### src/rtl/prod_accum_pkg.sv
// Shared types and sizing helpers for the product accumulator.
package prod_accum_pkg;

  // Legacy state encodings, kept as named constants so existing decode logic can reuse them.
  localparam logic [1:0] ST_IDLE  = 2'd0;
  localparam logic [1:0] ST_ACCUM = 2'd1;
  localparam logic [1:0] ST_HOLD  = 2'd2;

  typedef enum logic [1:0] {
    IDLE  = ST_IDLE,
    ACCUM = ST_ACCUM,
    HOLD  = ST_HOLD
  } state_t;

  localparam int unsigned PW_DEF    = 8;
  localparam int unsigned LEN_DEF   = 16;
  localparam int unsigned ACC_W_DEF = 12;
  localparam int unsigned CW_DEF    = 5;

  // Legal sizing: accumulator at least as wide as a product, and the term counter
  // able to represent LEN (1..2^CW-1).
  function automatic bit sizes_ok(input int unsigned pw, input int unsigned len,
                                  input int unsigned acc_w, input int unsigned cw);
    longint unsigned span;
    span = 64'd1 << cw;
    return (acc_w >= pw) && (len >= 1) && (cw < 32) && (span > longint'(len));
  endfunction

  localparam bit ACC_W_COVERS_PW = (ACC_W_DEF >= PW_DEF);
  localparam bit CW_COVERS_LEN   = ((64'd1 << CW_DEF) > LEN_DEF);
  localparam bit DEF_SIZES_OK    = sizes_ok(PW_DEF, LEN_DEF, ACC_W_DEF, CW_DEF);

endpackage

### src/rtl/acc_add_sat.sv
// Combinational accumulate step: acc + zero-extended product.
// With PROD_ACC_SAT_EN defined the sum clamps to all-ones on carry out and ovf
// reports the carry; otherwise the sum wraps and ovf is constant 0.
module acc_add_sat #(
  parameter int unsigned PW    = 8,
  parameter int unsigned ACC_W = 12
) (
  input  logic [ACC_W-1:0] acc,
  input  logic [PW-1:0]    prod,
  output logic [ACC_W-1:0] sum,
  output logic             ovf
);

`ifdef PROD_ACC_SAT_EN
  logic [ACC_W:0] wide;

  // Add one bit wider so the carry out marks overflow, then clamp.
  always_comb begin
    wide = {1'b0, acc} + (ACC_W+1)'(prod);
    ovf  = wide[ACC_W];
    sum  = ovf ? '1 : wide[ACC_W-1:0];
  end
`else
  // Modular add; overflow is not reported when wrapping.
  always_comb begin
    sum = acc + ACC_W'(prod);
    ovf = 1'b0;
  end
`endif

endmodule

### src/rtl/prod_accum.sv
// Product accumulator: sums a group of multiplier products (closed by in_last or
// after LEN beats) and holds the result until the sink accepts it.
// Optional saturation and overflow reporting: define PROD_ACC_SAT_EN.
module prod_accum
  import prod_accum_pkg::*;
#(
  parameter int unsigned PW    = 8,
  parameter int unsigned LEN   = 16,
  parameter int unsigned ACC_W = 12,
  parameter int unsigned CW    = 5
) (
  input  logic             clk,
  input  logic             rst,
  input  logic             clr,
  input  logic             in_valid,
  output logic             in_ready,
  input  logic [PW-1:0]    in_prod,
  input  logic             in_last,
  output logic             out_valid,
  input  logic             out_ready,
  output logic [ACC_W-1:0] out_sum,
  output logic [CW-1:0]    out_cnt,
  output logic             out_ovf
);

  if (!sizes_ok(PW, LEN, ACC_W, CW)) begin : g_bad_sizes
    $error("prod_accum: illegal sizing (need ACC_W >= PW, 1 <= LEN < 2**CW)");
  end

  state_t           state;
  logic [ACC_W-1:0] acc;
  logic [CW-1:0]    cnt;
  logic [ACC_W-1:0] add_sum;
  logic             add_ovf;
  logic             accept;
  logic             closes;

  acc_add_sat #(.PW(PW), .ACC_W(ACC_W)) u_add (
    .acc  (acc),
    .prod (in_prod),
    .sum  (add_sum),
    .ovf  (add_ovf)
  );

  assign in_ready  = (state != HOLD);
  assign out_valid = (state == HOLD);
  assign accept    = in_valid && in_ready;
  assign closes    = in_last || (cnt == CW'(LEN - 1));

  // Group FSM, running sum/count and result registers; clr aborts like reset.
  always_ff @(posedge clk) begin
    if (rst || clr) begin
      state   <= IDLE;
      acc     <= '0;
      cnt     <= '0;
      out_sum <= '0;
      out_cnt <= '0;
    end else begin
      case (state)
        IDLE, ACCUM: begin
          if (accept) begin
            if (closes) begin
              out_sum <= add_sum;
              out_cnt <= cnt + CW'(1);
              acc     <= '0;
              cnt     <= '0;
              state   <= HOLD;
            end else begin
              acc     <= add_sum;
              cnt     <= cnt + CW'(1);
              state   <= ACCUM;
            end
          end
        end
        HOLD: begin
          if (out_ready) state <= IDLE;
        end
        default: state <= IDLE;
      endcase
    end
  end

`ifdef PROD_ACC_SAT_EN
  logic ovf_sticky;
  logic out_ovf_q;

  // Sticky overflow across the group, latched into the result on the closing beat.
  always_ff @(posedge clk) begin
    if (rst || clr) begin
      ovf_sticky <= 1'b0;
      out_ovf_q  <= 1'b0;
    end else if (accept) begin
      if (closes) begin
        out_ovf_q  <= ovf_sticky | add_ovf;
        ovf_sticky <= 1'b0;
      end else begin
        ovf_sticky <= ovf_sticky | add_ovf;
      end
    end
  end

  assign out_ovf = out_ovf_q;
`else
  // The adder drives ovf constant 0 when wrapping.
  assign out_ovf = add_ovf;
`endif

endmodule
### config.mk
export PLATFORM = ihp-sg13g2
export DESIGN_NAME = prod_accum
export DESIGN_NICKNAME = d
export VERILOG_FILES = /design/src/rtl/prod_accum_pkg.sv /design/src/rtl/acc_add_sat.sv /design/src/rtl/prod_accum.sv
export SDC_FILE = /design/constraint.sdc
export NUM_CORES = 1
export LEC_CHECK = 0
export ABC_AREA = 1
export BUFFER_PORTS_ARGS = -buffer_cell sg13g2_buf_4
export CAP_MARGIN = 5
export CORE_MARGIN = 22
export CORE_UTILIZATION = 55
export DETAILED_ROUTE_END_ITERATION = 8
export GPL_TIMING_DRIVEN = 0
export PLACE_DENSITY = 0.83
export SLEW_MARGIN = 20
export SYNTH_ARGS = -nofsm -noshare
export SYNTH_HDL_FRONTEND = slang
export SYNTH_SLANG_ARGS = --single-unit
### constraint.sdc
create_clock -name clk -period 3.97 [get_ports clk]
set_clock_uncertainty 0.05 [all_clocks]
set_input_delay 0 -clock clk [delete_from_list [all_inputs] [get_ports clk]]
set_output_delay 0 -clock clk [all_outputs]
set_load 0.05 [all_outputs]
==> results of run 1 <==
## flip-flops by register name, summed over array words and instances (netlist names)
| name | cells |
|---|---|
| acc | 12 |
| cnt | 5 |
| out_cnt | 5 |
| out_sum | 12 |
| state | 2 |
## metal layers
layer | global-route usage | vias to the layer above
Metal1 | - | 917
Metal5 | 0 | -
Metal2 | 0.163 | 693
Metal4 | 0 | 0
Metal3 | 0.0882 | 31
## worst reg2reg max path: stages, from the launching register on
cell and delay [ns]:
dfrbpq_1 0.22, nand2_1 0.09, nor2b_1 0.11, nand2_1 0.14, nor2_1 0.12, inv_1 0.06
a21oi_2 0.11, buf_1 0.15, buf_1 0.22, o21ai_1 0.10, a21oi_1 0.09
## cells by family (layout without fill, tap and decap cells)
| group | after synthesis | after routing | synth area share |
|---|---|---|---|
| other | 2 | 37 | 0.00426 |
| XOR/XNOR | 14 | 14 | 0.0597 |
| AO/OA/AOI/OAI | 56 | 56 | 0.152 |
| buffers and inverters | 35 | 97 | 0.0608 |
| AND/OR/NAND/NOR | 86 | 86 | 0.205 |
| flip-flops | 36 | 36 | 0.518 |
## final timing paths
| kind | from | endpoint | slack, ns | cells past startpoint |
|---|---|---|---|---|
| worst max-delay path | in_valid | acc[7] | 2.37 | 13 |
| worst min-delay path | in_prod[3] | out_sum[3] | 0.08 | 5 |
| worst max register to register | cnt[0] | out_sum[6] | 2.38 | 10 |
| worst min register to register | out_cnt[1] | out_cnt[1] | 0.24 | 2 |
## cell type report
cell class | instances | area (sq um)
inverter | 27 | 147
clock inverter | 4 | 21.8
sequential | 36 | 1760
timing repair buffer | 49 | 651
tie | 37 | 269
fill | 283 | 1450
multi-input combinational | 156 | 1420
clock buffer | 9 | 131
buffer | 8 | 59.9
## timing repair
action	4_1_cts	5_1_grt
endpoints found under the setup margin	0	0
endpoints found under the hold margin	7	0
hold buffers	7	0
## report_power, final
group | total, mW | switching, mW | internal, mW
combinational | 0.0705 | 0.0431 | 0.0275
sequential | 0.503 | 0.00308 | 0.500
clock | 0.172 | 0.0860 | 0.0860
total | 0.746 | 0.132 | 0.613
## synthesized netlist by cell type
| library cell | n |
|---|---|
| a21o_1 | 1 |
| a21oi_1 | 34 |
| a21oi_2 | 1 |
| a22oi_1 | 1 |
| buf_1 | 7 |
| buf_2 | 1 |
| dfrbpq_1 | 36 |
| inv_1 | 27 |
| nand2_1 | 46 |
| nand2_2 | 7 |
| nand2b_1 | 4 |
| nand2b_2 | 1 |
| nand3_1 | 8 |
| nand4_1 | 1 |
| nor2_1 | 12 |
| nor2_2 | 1 |
| nor2b_1 | 3 |
| nor3_1 | 1 |
| o21ai_1 | 19 |
| or2_1 | 2 |
| tiehi | 1 |
| tielo | 1 |
| xnor2_1 | 5 |
| xor2_1 | 9 |
==> metrics.md, run 1 <==
| Metric | Value |
|---|---|
| Outcome | `finished, final reports clean` |
| CP Capture Type | `register` |
| Hold/Removal Path Class | `in -> reg` |
| Finished Cell Area | `between 4000 and 5000 sq um` |
| Area grow syn2layout | `31.1%` |
| Setup TNS | `0 ns` |
| Post-layout minimum cycle time | `1.60 ns` |
| Fin util | `0.754` |
| Per-cell routed wire length | `~19 um` |
| Clock tree buffer depth | `2` |
| ANT cells | `0` |
| Root Buffer | `buf_4` |
| GR Overflow Total | `0` |
| Synth top area share | `0.518` |
| Syn avg cell area | `around 15 sq um` |
| Post-synthesis cell area | `~3400 sq um` |
| Maxcap violations | `0` |
| Final Cycle Share | `0.403` |
| Vias/cell | `5.03` |
| Hold Slack | `0.0793 ns` |
| Critical Path Fanout Max | `8` |
| Total CTS buffers | `9` |
| Drt drc | `0` |
| Crit path cell chain | `dlygate4sd3_1, buf_4, inv_1, nor2_1, inv_1, buf_1, nor2_1, inv_1, nor2_2, buf_1, buf_1, nand2_1, a21oi_1` |
| CTS tree | `built` |
| Die Area | `15000 sq um` |
| First-pass GRT wire length | `10200 um` |
| CTS resizes | `0` |
| Post-route worst setup slack | `2.37 ns` |
| Worst path required time | `4.01 ns` |
| Metal4 WL | `112 um` |
| Finished Layout Cells | `between 300 and 400` |
| Fin. max-slew vios | `0` |
| Worst EP arrival | `about 1.6 ns` |
| Power Total | `0.746 mW` |
| DP Cell Count | `about 300` |
| Seq/Total Area, Yosys | `0.518` |
| Yosys reg bits | `36` |
| Max VDD drop | `1730 uV` |
| Row cnt | `20` |
| Routability cong. | `0.517` |
| RSZ-0062 raised after global routing | `false` |
| I/O pin count | `34` |
| Initial drt markers | `about 60` |
| CP startpoint kind | `input pin` |
| P_leak | `roughly 110 nW` |
| Finish-stage setup viols | `0` |
| Most common cell after layout, fill and taps aside | `nand2_1` |
| Share of cells above drive strength 1 | `0.160` |
| PwrDens | `167 nW/um^2` |
| Max Freq | `approximately 630 MHz` |
| Net count, final | `around 340` |
| Largest delay share family, worst path | `buffers and inverters` |
| Post-DP Area | `4190 sq um` |
| Clock Sinks | `36` |
| Initial core utilization | `0.575` |
| Routed Antenna Nets | `0` |
| Relative slew slack | `0.921` |
| Chip width | `123 um` |
| Pre-antenna DRT Iters | `4` |
| Commonest cells after routing, fill and taps aside | `nand2_1 (46), buf_4 (41), dfrbpq_1 (36), tiehi (36), a21oi_1 (34)` |
| Largest net degree at the start of global routing | `9` |
| Metal3 WL post-DR | `roughly 2600 um` |
| CP max-delay cell | `dlygate4sd3_1` |
| GRT Total Usage | `0.0604` |
| Via count | `roughly 1600` |
| Die Y | `~120 um` |
| # H-tree levels | `3` |
| Worst-Skew Late Latency | `0.22 ns` |
| Worst-margin pin slew | `around 0.20 ns` |
| Wl on Metal2 | `3470 um` |
| Synth cell types | `24` |
| Setup Fix Bufs, Post-CTS | `0` |
| Post-detailed-routing wire length | `6190 um` |
| Post-Place Worst Slack | `2.41 ns` |
| Crit-path max cell delay | `around 0.35 ns` |
| Synth area leaders | `dfrbpq_1 (52%), nand2_1 (9.8%), a21oi_1 (9.1%)` |
| Core Footprint | `5910 sq um` |
| Syn. warnings | `1` |
| Number of global-route vias before repair | `1665` |
| Final hold violation count | `0` |
| Initial antenna violation count | `0` |
| DR top layer | `Metal4` |
| Yosys top cell by area | `dfrbpq_1` |
| HPWL Detailed | `4960 um` |
| Clock slew at reported path FFs | `0.04 ns` |
| Port Buffer Count | `32` |
| Gate Count Post-Synth | `229` |
| Setup CP Type | `in -> reg` |
| Crit path buffers/inverters | `8` |
| N_taps | `0` |
| Max-fanout violation count | `0` |
No activity file was read; power rests on OpenSTA's default activity.
==> inputs of run 2 (changes only) <==
clock period = 1.5 ns   (was 3.97 ns; I/O delays follow)
==> metrics.md, run 2 (same netlist as run 1, synthesis figures left out) <==
| Metric | Value |
|---|---|
| Critical Path Fanout Max | `8 (unchanged)` |
| Net count, final | `353 (+4.4%)` |
| Die Y | `123 um (unchanged)` |
| N_taps | `0 (unchanged)` |
| Worst-Skew Late Latency | `0.22 ns (about the same)` |
| CTS tree | `built` |
| ANT cells | `0 (unchanged)` |
| Chip width | `123 um (unchanged)` |
| Post-layout minimum cycle time | `1.43 ns` |
| Worst-margin pin slew | `0.200 ns (+0.00298 ns)` |
| Routed Antenna Nets | `0 (unchanged)` |
| Top Registers | `acc (12), out_sum (12)` |
| Finish-stage setup viols | `0 (unchanged)` |
| Setup CP Type | `reg -> reg` |
| Metal4 WL | `176 um (+57%)` |
| Outcome | `finished, final reports clean` |
| Max VDD drop | `4540 uV (+160%)` |
| Pre-antenna DRT Iters | `4 (unchanged)` |
| HPWL Detailed | `4960 um (unchanged)` |
| Setup TNS | `0 ns (unchanged)` |
| GRT Total Usage | `0.0606 (+0.000265)` |
| I/O pin count | `34 (unchanged)` |
| Clock tree buffer depth | `2 (unchanged)` |
| GR Overflow Total | `0 (unchanged)` |
| Via count | `1708 (+4.1%)` |
| First-pass GRT wire length | `10300 um (+0.57%)` |
| Final hold violation count | `0 (unchanged)` |
| Per-cell routed wire length | `19.0 um (+0.23%)` |
| Core Footprint | `5910 sq um (unchanged)` |
| PwrDens | `430 nW/um^2 (+160%)` |
| Worst EP arrival | `1.48 ns (-0.16 ns)` |
| Area grow syn2layout | `35.4%` |
| Port Buffer Count | `32 (unchanged)` |
| Fin util | `0.779 (+0.0248)` |
| Vias/cell | `5.01 (-0.50%)` |
| Worst path required time | `1.55 ns (-2.46 ns)` |
| Post-Place Worst Slack | `-0.0607 ns (-2.47 ns)` |
| Register-to-register setup slack | `0.07 ns (-2.31 ns)` |
| Drt drc | `0 (unchanged)` |
| Post-detailed-routing wire length | `6490 um (+4.8%)` |
| Hold Slack | `0.0781 ns (-0.00129 ns)` |
| Wl on Metal2 | `3670 um (+5.6%)` |
| Initial antenna violation count | `0 (unchanged)` |
| Maxcap violations | `0 (unchanged)` |
| Fin. max-slew vios | `0 (unchanged)` |
| Number of global-route vias before repair | `1673 (+0.48%)` |
| CP startpoint kind | `register` |
| Root Buffer | `buf_4` |
| Initial drt markers | `85 (+39%)` |
| # H-tree levels | `3 (unchanged)` |
| Clock slew at reported path FFs | `0.04 ns (about the same)` |
| Largest net degree at the start of global routing | `9 (unchanged)` |
| Hold/Removal Path Class | `in -> reg` |
| Row cnt | `20 (unchanged)` |
| Layout fillers | `267 (-5.7%)` |
| Power Total | `1.98 mW (+170%)` |
| RSZ-0062 raised after global routing | `true` |
| P_leak | `107 nW (-5.3%)` |
| Clock Sinks | `36 (unchanged)` |
| Final Cycle Share | `0.952` |
| Most common cell after layout, fill and taps aside | `nand2_1` |
| CP Capture Type | `register` |
| Commonest cells after routing, fill and taps aside | `nand2_1 (43), buf_4 (41), tiehi (36)` |
| Share of cells above drive strength 1 | `0.194 (+0.0340)` |
| Metal3 WL post-DR | `2650 um (+1.6%)` |
| Initial core utilization | `0.575 (unchanged)` |
| Max-fanout violation count | `0 (unchanged)` |
| Post-route worst setup slack | `0.0715 ns (-2.30 ns)` |
| Reg area | `1770 sq um (+0.21%)` |
| Routability cong. | `0.517 (unchanged)` |
| Relative slew slack | `0.920 (-0.00119)` |
| Max Freq | `about 700 MHz` |
| Die Area | `15000 sq um (unchanged)` |
| Multi-input logic area | `1440 sq um (+1.7%)` |
| Total CTS buffers | `9 (unchanged)` |
[run 2: final cells by class]
class | instances | share of cell area
Sequential cell | 36 | 0.383
Multi-Input combinational cell | 156 | 0.313
Timing Repair Buffer | 64 | 0.167
Tie cell | 37 | 0.0583
Inverter | 27 | 0.0323
Clock buffer | 9 | 0.0283
Buffer | 8 | 0.0134
Clock inverter | 4 | 0.00472
[run 2: worst max-delay path, stage by stage, from the launching register on]
cell	delay, ns
dfrbpq_1	0.22
nand2_1	0.10
nor2b_2	0.09
nand2_2	0.09
nor2_1	0.11
inv_1	0.06
a21oi_2	0.14
inv_2	0.08
buf_2	0.09
buf_2	0.12
o21ai_1	0.12
a21oi_1	0.06
[run 2: final timing paths]
kind	startpoint	to	cells past startpoint
setup / recovery	cnt[0]	out_sum[2]	11
hold reg to reg	out_cnt[3]	out_cnt[3]	2
hold / removal	in_prod[3]	out_sum[3]	5
setup reg to reg	cnt[0]	out_sum[2]	11
[run 2: per-layer routing]
layer,global-route usage,share of wire,up-vias
Metal3,0.0884,0.41,35
Metal2,0.164,0.56,730
Metal4,0,0.027,0
Metal1,-,-,943
Metal5,0,0,-
[run 2: where the power goes]
part           switching (mW)  internal, mW
registers             0.00821          1.32
logic                   0.117        0.0773
clock network           0.230         0.228
[run 2: what timing repair did]
item / 4_1_cts / 5_1_grt
pin swaps: 0 / 5
hold endpoints to repair: 7 / 0
hold buffers: 7 / 0
setup buffers: 0 / 17
setup endpoints to repair: 12 / 25
resized for setup: 4 / 12
[run 2: stage by stage]
step / instances / area (sq um)
finish: 341 / 4610
global route: 341 / 4610
CTS: 326 / 4470
detailed placement: 306 / 4190
global placement: 296 / 4120
floorplan: 264 / 3660
==> inputs of run 3 (changes only) <==
PLACE_DENSITY = 0.82   (was 0.83)
SYNTH_HIERARCHICAL = 1   (was unset)
==> metrics.md, run 3 <==
| Metric | Value |
|---|---|
| Max-fanout violation count | `0 (unchanged)` |
| Post-layout minimum cycle time | `1.57 ns (+0.146 ns)` |
| Most frequent cell after synthesis | `nand2_1` |
| Finish-stage setup viols | `6 (+6)` |
| Post-DP Area | `4650 sq um (+11%)` |
| Core Footprint | `6590 sq um (+11%)` |
| Fin. max-slew vios | `0 (unchanged)` |
| Hold/Removal Path Class | `in -> reg` |
| CTS tree | `built` |
| Yosys reg bits | `36 (unchanged)` |
| Worst path required time | `1.56 ns (about the same)` |
| Die Y | `128 um (+4.0%)` |
| ANT cells | `0 (unchanged)` |
| Worst-margin pin slew | `0.200 ns (-0.000473 ns)` |
| Reg2reg start | `acc[0]` |
| Seq/Total Area, Yosys | `0.460 (-0.0586)` |
| Number of global-route vias before repair | `2089 (+25%)` |
| PwrDens | `400 nW/um^2 (-7.1%)` |
| Initial core utilization | `0.582 (+0.00670)` |
| Clock slew at reported path FFs | `0.04 ns (about the same)` |
| Die Area | `16300 sq um (+8.1%)` |
| Worst r2r dst | `out_sum[8]` |
| Largest family of logic cells by synthesized area | `simple AND/OR/NAND/NOR gates` |
| Reg area | `1770 sq um (unchanged)` |
| Compound-Gate Fraction of Synth Area | `0.0544 (-0.0981)` |
| Post-synthesis cell area | `3840 sq um (+13%)` |
| Initial drt markers | `122 (+44%)` |
| Syn. warnings | `4 (+3)` |
| Post-route worst setup slack | `-0.0744 ns (-0.146 ns)` |
| First-pass GRT wire length | `12600 um (+23%)` |
| Synth cell types | `25 (+4.2%)` |
| Row cnt | `21 (+5.0%)` |
| Drt drc | `0 (unchanged)` |
| Failing checks | `negative setup slack` |
| Xor and xnor fraction of the mapped netlist area | `0.0530 (-0.00675)` |
| Setup CP Type | `reg -> reg` |
| Register-to-register setup slack | `-0.07 ns (-0.15 ns)` |
| Initial antenna violation count | `0 (unchanged)` |
| HPWL Detailed | `5800 um (+17%)` |
| Mux share of post-synthesis cell area | `0 (unchanged)` |
| Net count, final | `401 (+14%)` |
| GR Overflow Total | `0 (unchanged)` |
| Per-cell routed wire length | `20.8 um (+9.0%)` |
| Most common cell after layout, fill and taps aside | `nand2_1` |
| CP startpoint kind | `register` |
| Worst EP arrival | `1.63 ns (+0.15 ns)` |
| Outcome | `finished, violations left` |
| Final hold violation count | `0 (unchanged)` |
| Worst reg-to-reg path cell count | `17 (+6)` |
| N_taps | `0 (unchanged)` |
| Relative slew slack | `0.920 (about the same)` |
| Vias/cell | `5.30 (+5.8%)` |
| Chip width | `128 um (+4.0%)` |
| Post-synthesis simple-gate area fraction | `0.355 (+0.150)` |
| Hold Crit Start | `rst` |
| Clock Sinks | `36 (unchanged)` |
| Area grow syn2layout | `32.6%` |
| Max VDD drop | `5350 uV (+18%)` |
| Largest net degree at the start of global routing | `9 (unchanged)` |
| Post-detailed-routing wire length | `8070 um (+24%)` |
| Routability cong. | `0.478 (-7.5%)` |
| Setup TNS | `-0.301 ns (-0.301 ns)` |
| Worst Hold Path EP | `out_sum[11]` |
| Synth area leaders | `dfrbpq_1 (46%), nand2_1 (11%), nor2_2 (6.5%)` |
| I/O pin count | `34 (unchanged)` |
| Top Registers | `acc (12), out_sum (12)` |
| Synth top area share | `0.460 (-0.0586)` |
| Gate Count Post-Synth | `270 (+18%)` |
| Maxcap violations | `0 (unchanged)` |
| CP Capture Type | `register` |
| Cell depth of the worst hold path | `5 (unchanged)` |
| # H-tree levels | `3 (unchanged)` |
| Via count | `2062 (+21%)` |
| Yosys top cell by area | `dfrbpq_1` |
| Top post-synthesis cells by count | `nand2_1 (58), dfrbpq_1 (36), inv_1 (30)` |
| Max Freq | `635 MHz (-9.3%)` |
| Routed Antenna Nets | `0 (unchanged)` |
| Post-synth top flop | `dfrbpq_1` |
| Total CTS buffers | `9 (unchanged)` |
| RSZ-0062 raised after global routing | `true` |
| Worst-Skew Late Latency | `0.23 ns (about the same)` |
| Pre-antenna DRT Iters | `4 (unchanged)` |
| Multi-input logic area | `1800 sq um (+25%)` |
| Commonest cells after routing, fill and taps aside | `nand2_1 (54), buf_4 (42), buf_1 (39)` |
| Finished Cell Area | `5090 sq um (+10%)` |
| Share of cells above drive strength 1 | `0.242 (+0.0481)` |
| Final Cycle Share | `1.05 (+0.0973)` |
| GRT Total Usage | `0.0711 (+0.0105)` |
| Port Buffer Count | `32 (unchanged)` |
| P_leak | `127 nW (+19%)` |
| Critical Path Fanout Max | `6 (-2)` |
| Clock tree buffer depth | `2 (unchanged)` |
| Root Buffer | `buf_4` |
| Layout fillers | `282 (+5.6%)` |
| Syn avg cell area | `14.2 sq um (-4.4%)` |
==> run 3: cell count changes after synthesis, sizes merged, moves of 5 or more <==
cell	before	now
a21oi	35	22
nand2	53	67
nand3	8	20
nand4	1	17
nor2	13	33
nor2b	3	8
o21ai	19	1
==> run 3: worst max-delay path by stage <==
stage                       from           to  slack (ns)  depth (start not counted)
after floorplan           acc[0]  out_sum[10]        0.11                         17
after global placement    acc[0]  out_sum[10]       -0.05                         17
after detailed placement  cnt[0]  out_sum[10]       -0.15                         12
after CTS                 acc[0]      acc[11]      -0.006                         15
after global routing      acc[0]       acc[8]       -0.21                         15
final                     acc[0]   out_sum[8]       -0.07                         17
==> run 3: metrics by stage <==
step / hold WS [ns] / std cells / util / setup slack (ns) / power, mW
after floorplan: 0.0755 / 305 / - / 0.106 / 1.49
after global placement: 0.164 / 337 / 0.691 / -0.0467 / 1.55
after detailed placement: 0.153 / 350 / 0.705 / -0.149 / 1.57
after CTS: 0.0765 / 394 / 0.774 / -0.00618 / 2.04
after global routing: 0.0779 / 389 / 0.772 / -0.210 / 2.10
final: 0.0809 / 389 / 0.772 / -0.0744 / 2.03
==> run 3: routing by layer <==
layer | GRT usage | wire length (um)
Metal5 | 0 | 0
Metal4 | 0.00323 | 370
Metal3 | 0.0954 | 3040
Metal2 | 0.200 | 4670
==> run 3: repair_timing <==
item | 4_1_cts | 5_1_grt
endpoints found under the hold margin | 6 | 0
pin swaps | 7 | 9
resized for setup | 7 | 7
setup endpoints to repair | 14 | 21
setup buffers | 25 | 5
hold buffers | 6 | 0
==> run 3: critical path, cell delays in order (launching register included) <==
cell	delay, ns
dfrbpq_2	0.19
nand2_2	0.05
o21ai_1	0.14
nand2_1	0.10
nand2_2	0.05
nand2_2	0.05
nand2_2	0.04
nand2_2	0.04
nand3_1	0.05
nand3_1	0.12
nand2_2	0.09
buf_1	0.12
a21oi_2	0.07
a21oi_2	0.07
inv_1	0.05
nand3_1	0.05
nand2_1	0.06
nor2_1	0.06
==> run 3: power breakdown <==
part	internal (mW)	switching [mW]
combinational	0.0972	0.148
clock	0.228	0.228
sequential	1.32	0.00985
==> run 3: logic make-up (layout without fill, tap and decap cells) <==
logic type,after synthesis,after routing
AO/OA/AOI/OAI,23,23
other,2,37
flip-flops,36,36
XOR/XNOR,14,14
buffers and inverters,43,127
AND/OR/NAND/NOR,152,152
==> run 3: cell type report <==
cell class                      instances  share of cell area
Inverter                               31              0.0350
Timing Repair Buffer                   71               0.159
Multi-Input combinational cell        189               0.354
Clock inverter                          4             0.00428
Clock buffer                            9              0.0257
Sequential cell                        36               0.347
Tie cell                               37              0.0528
Buffer                                 12              0.0221
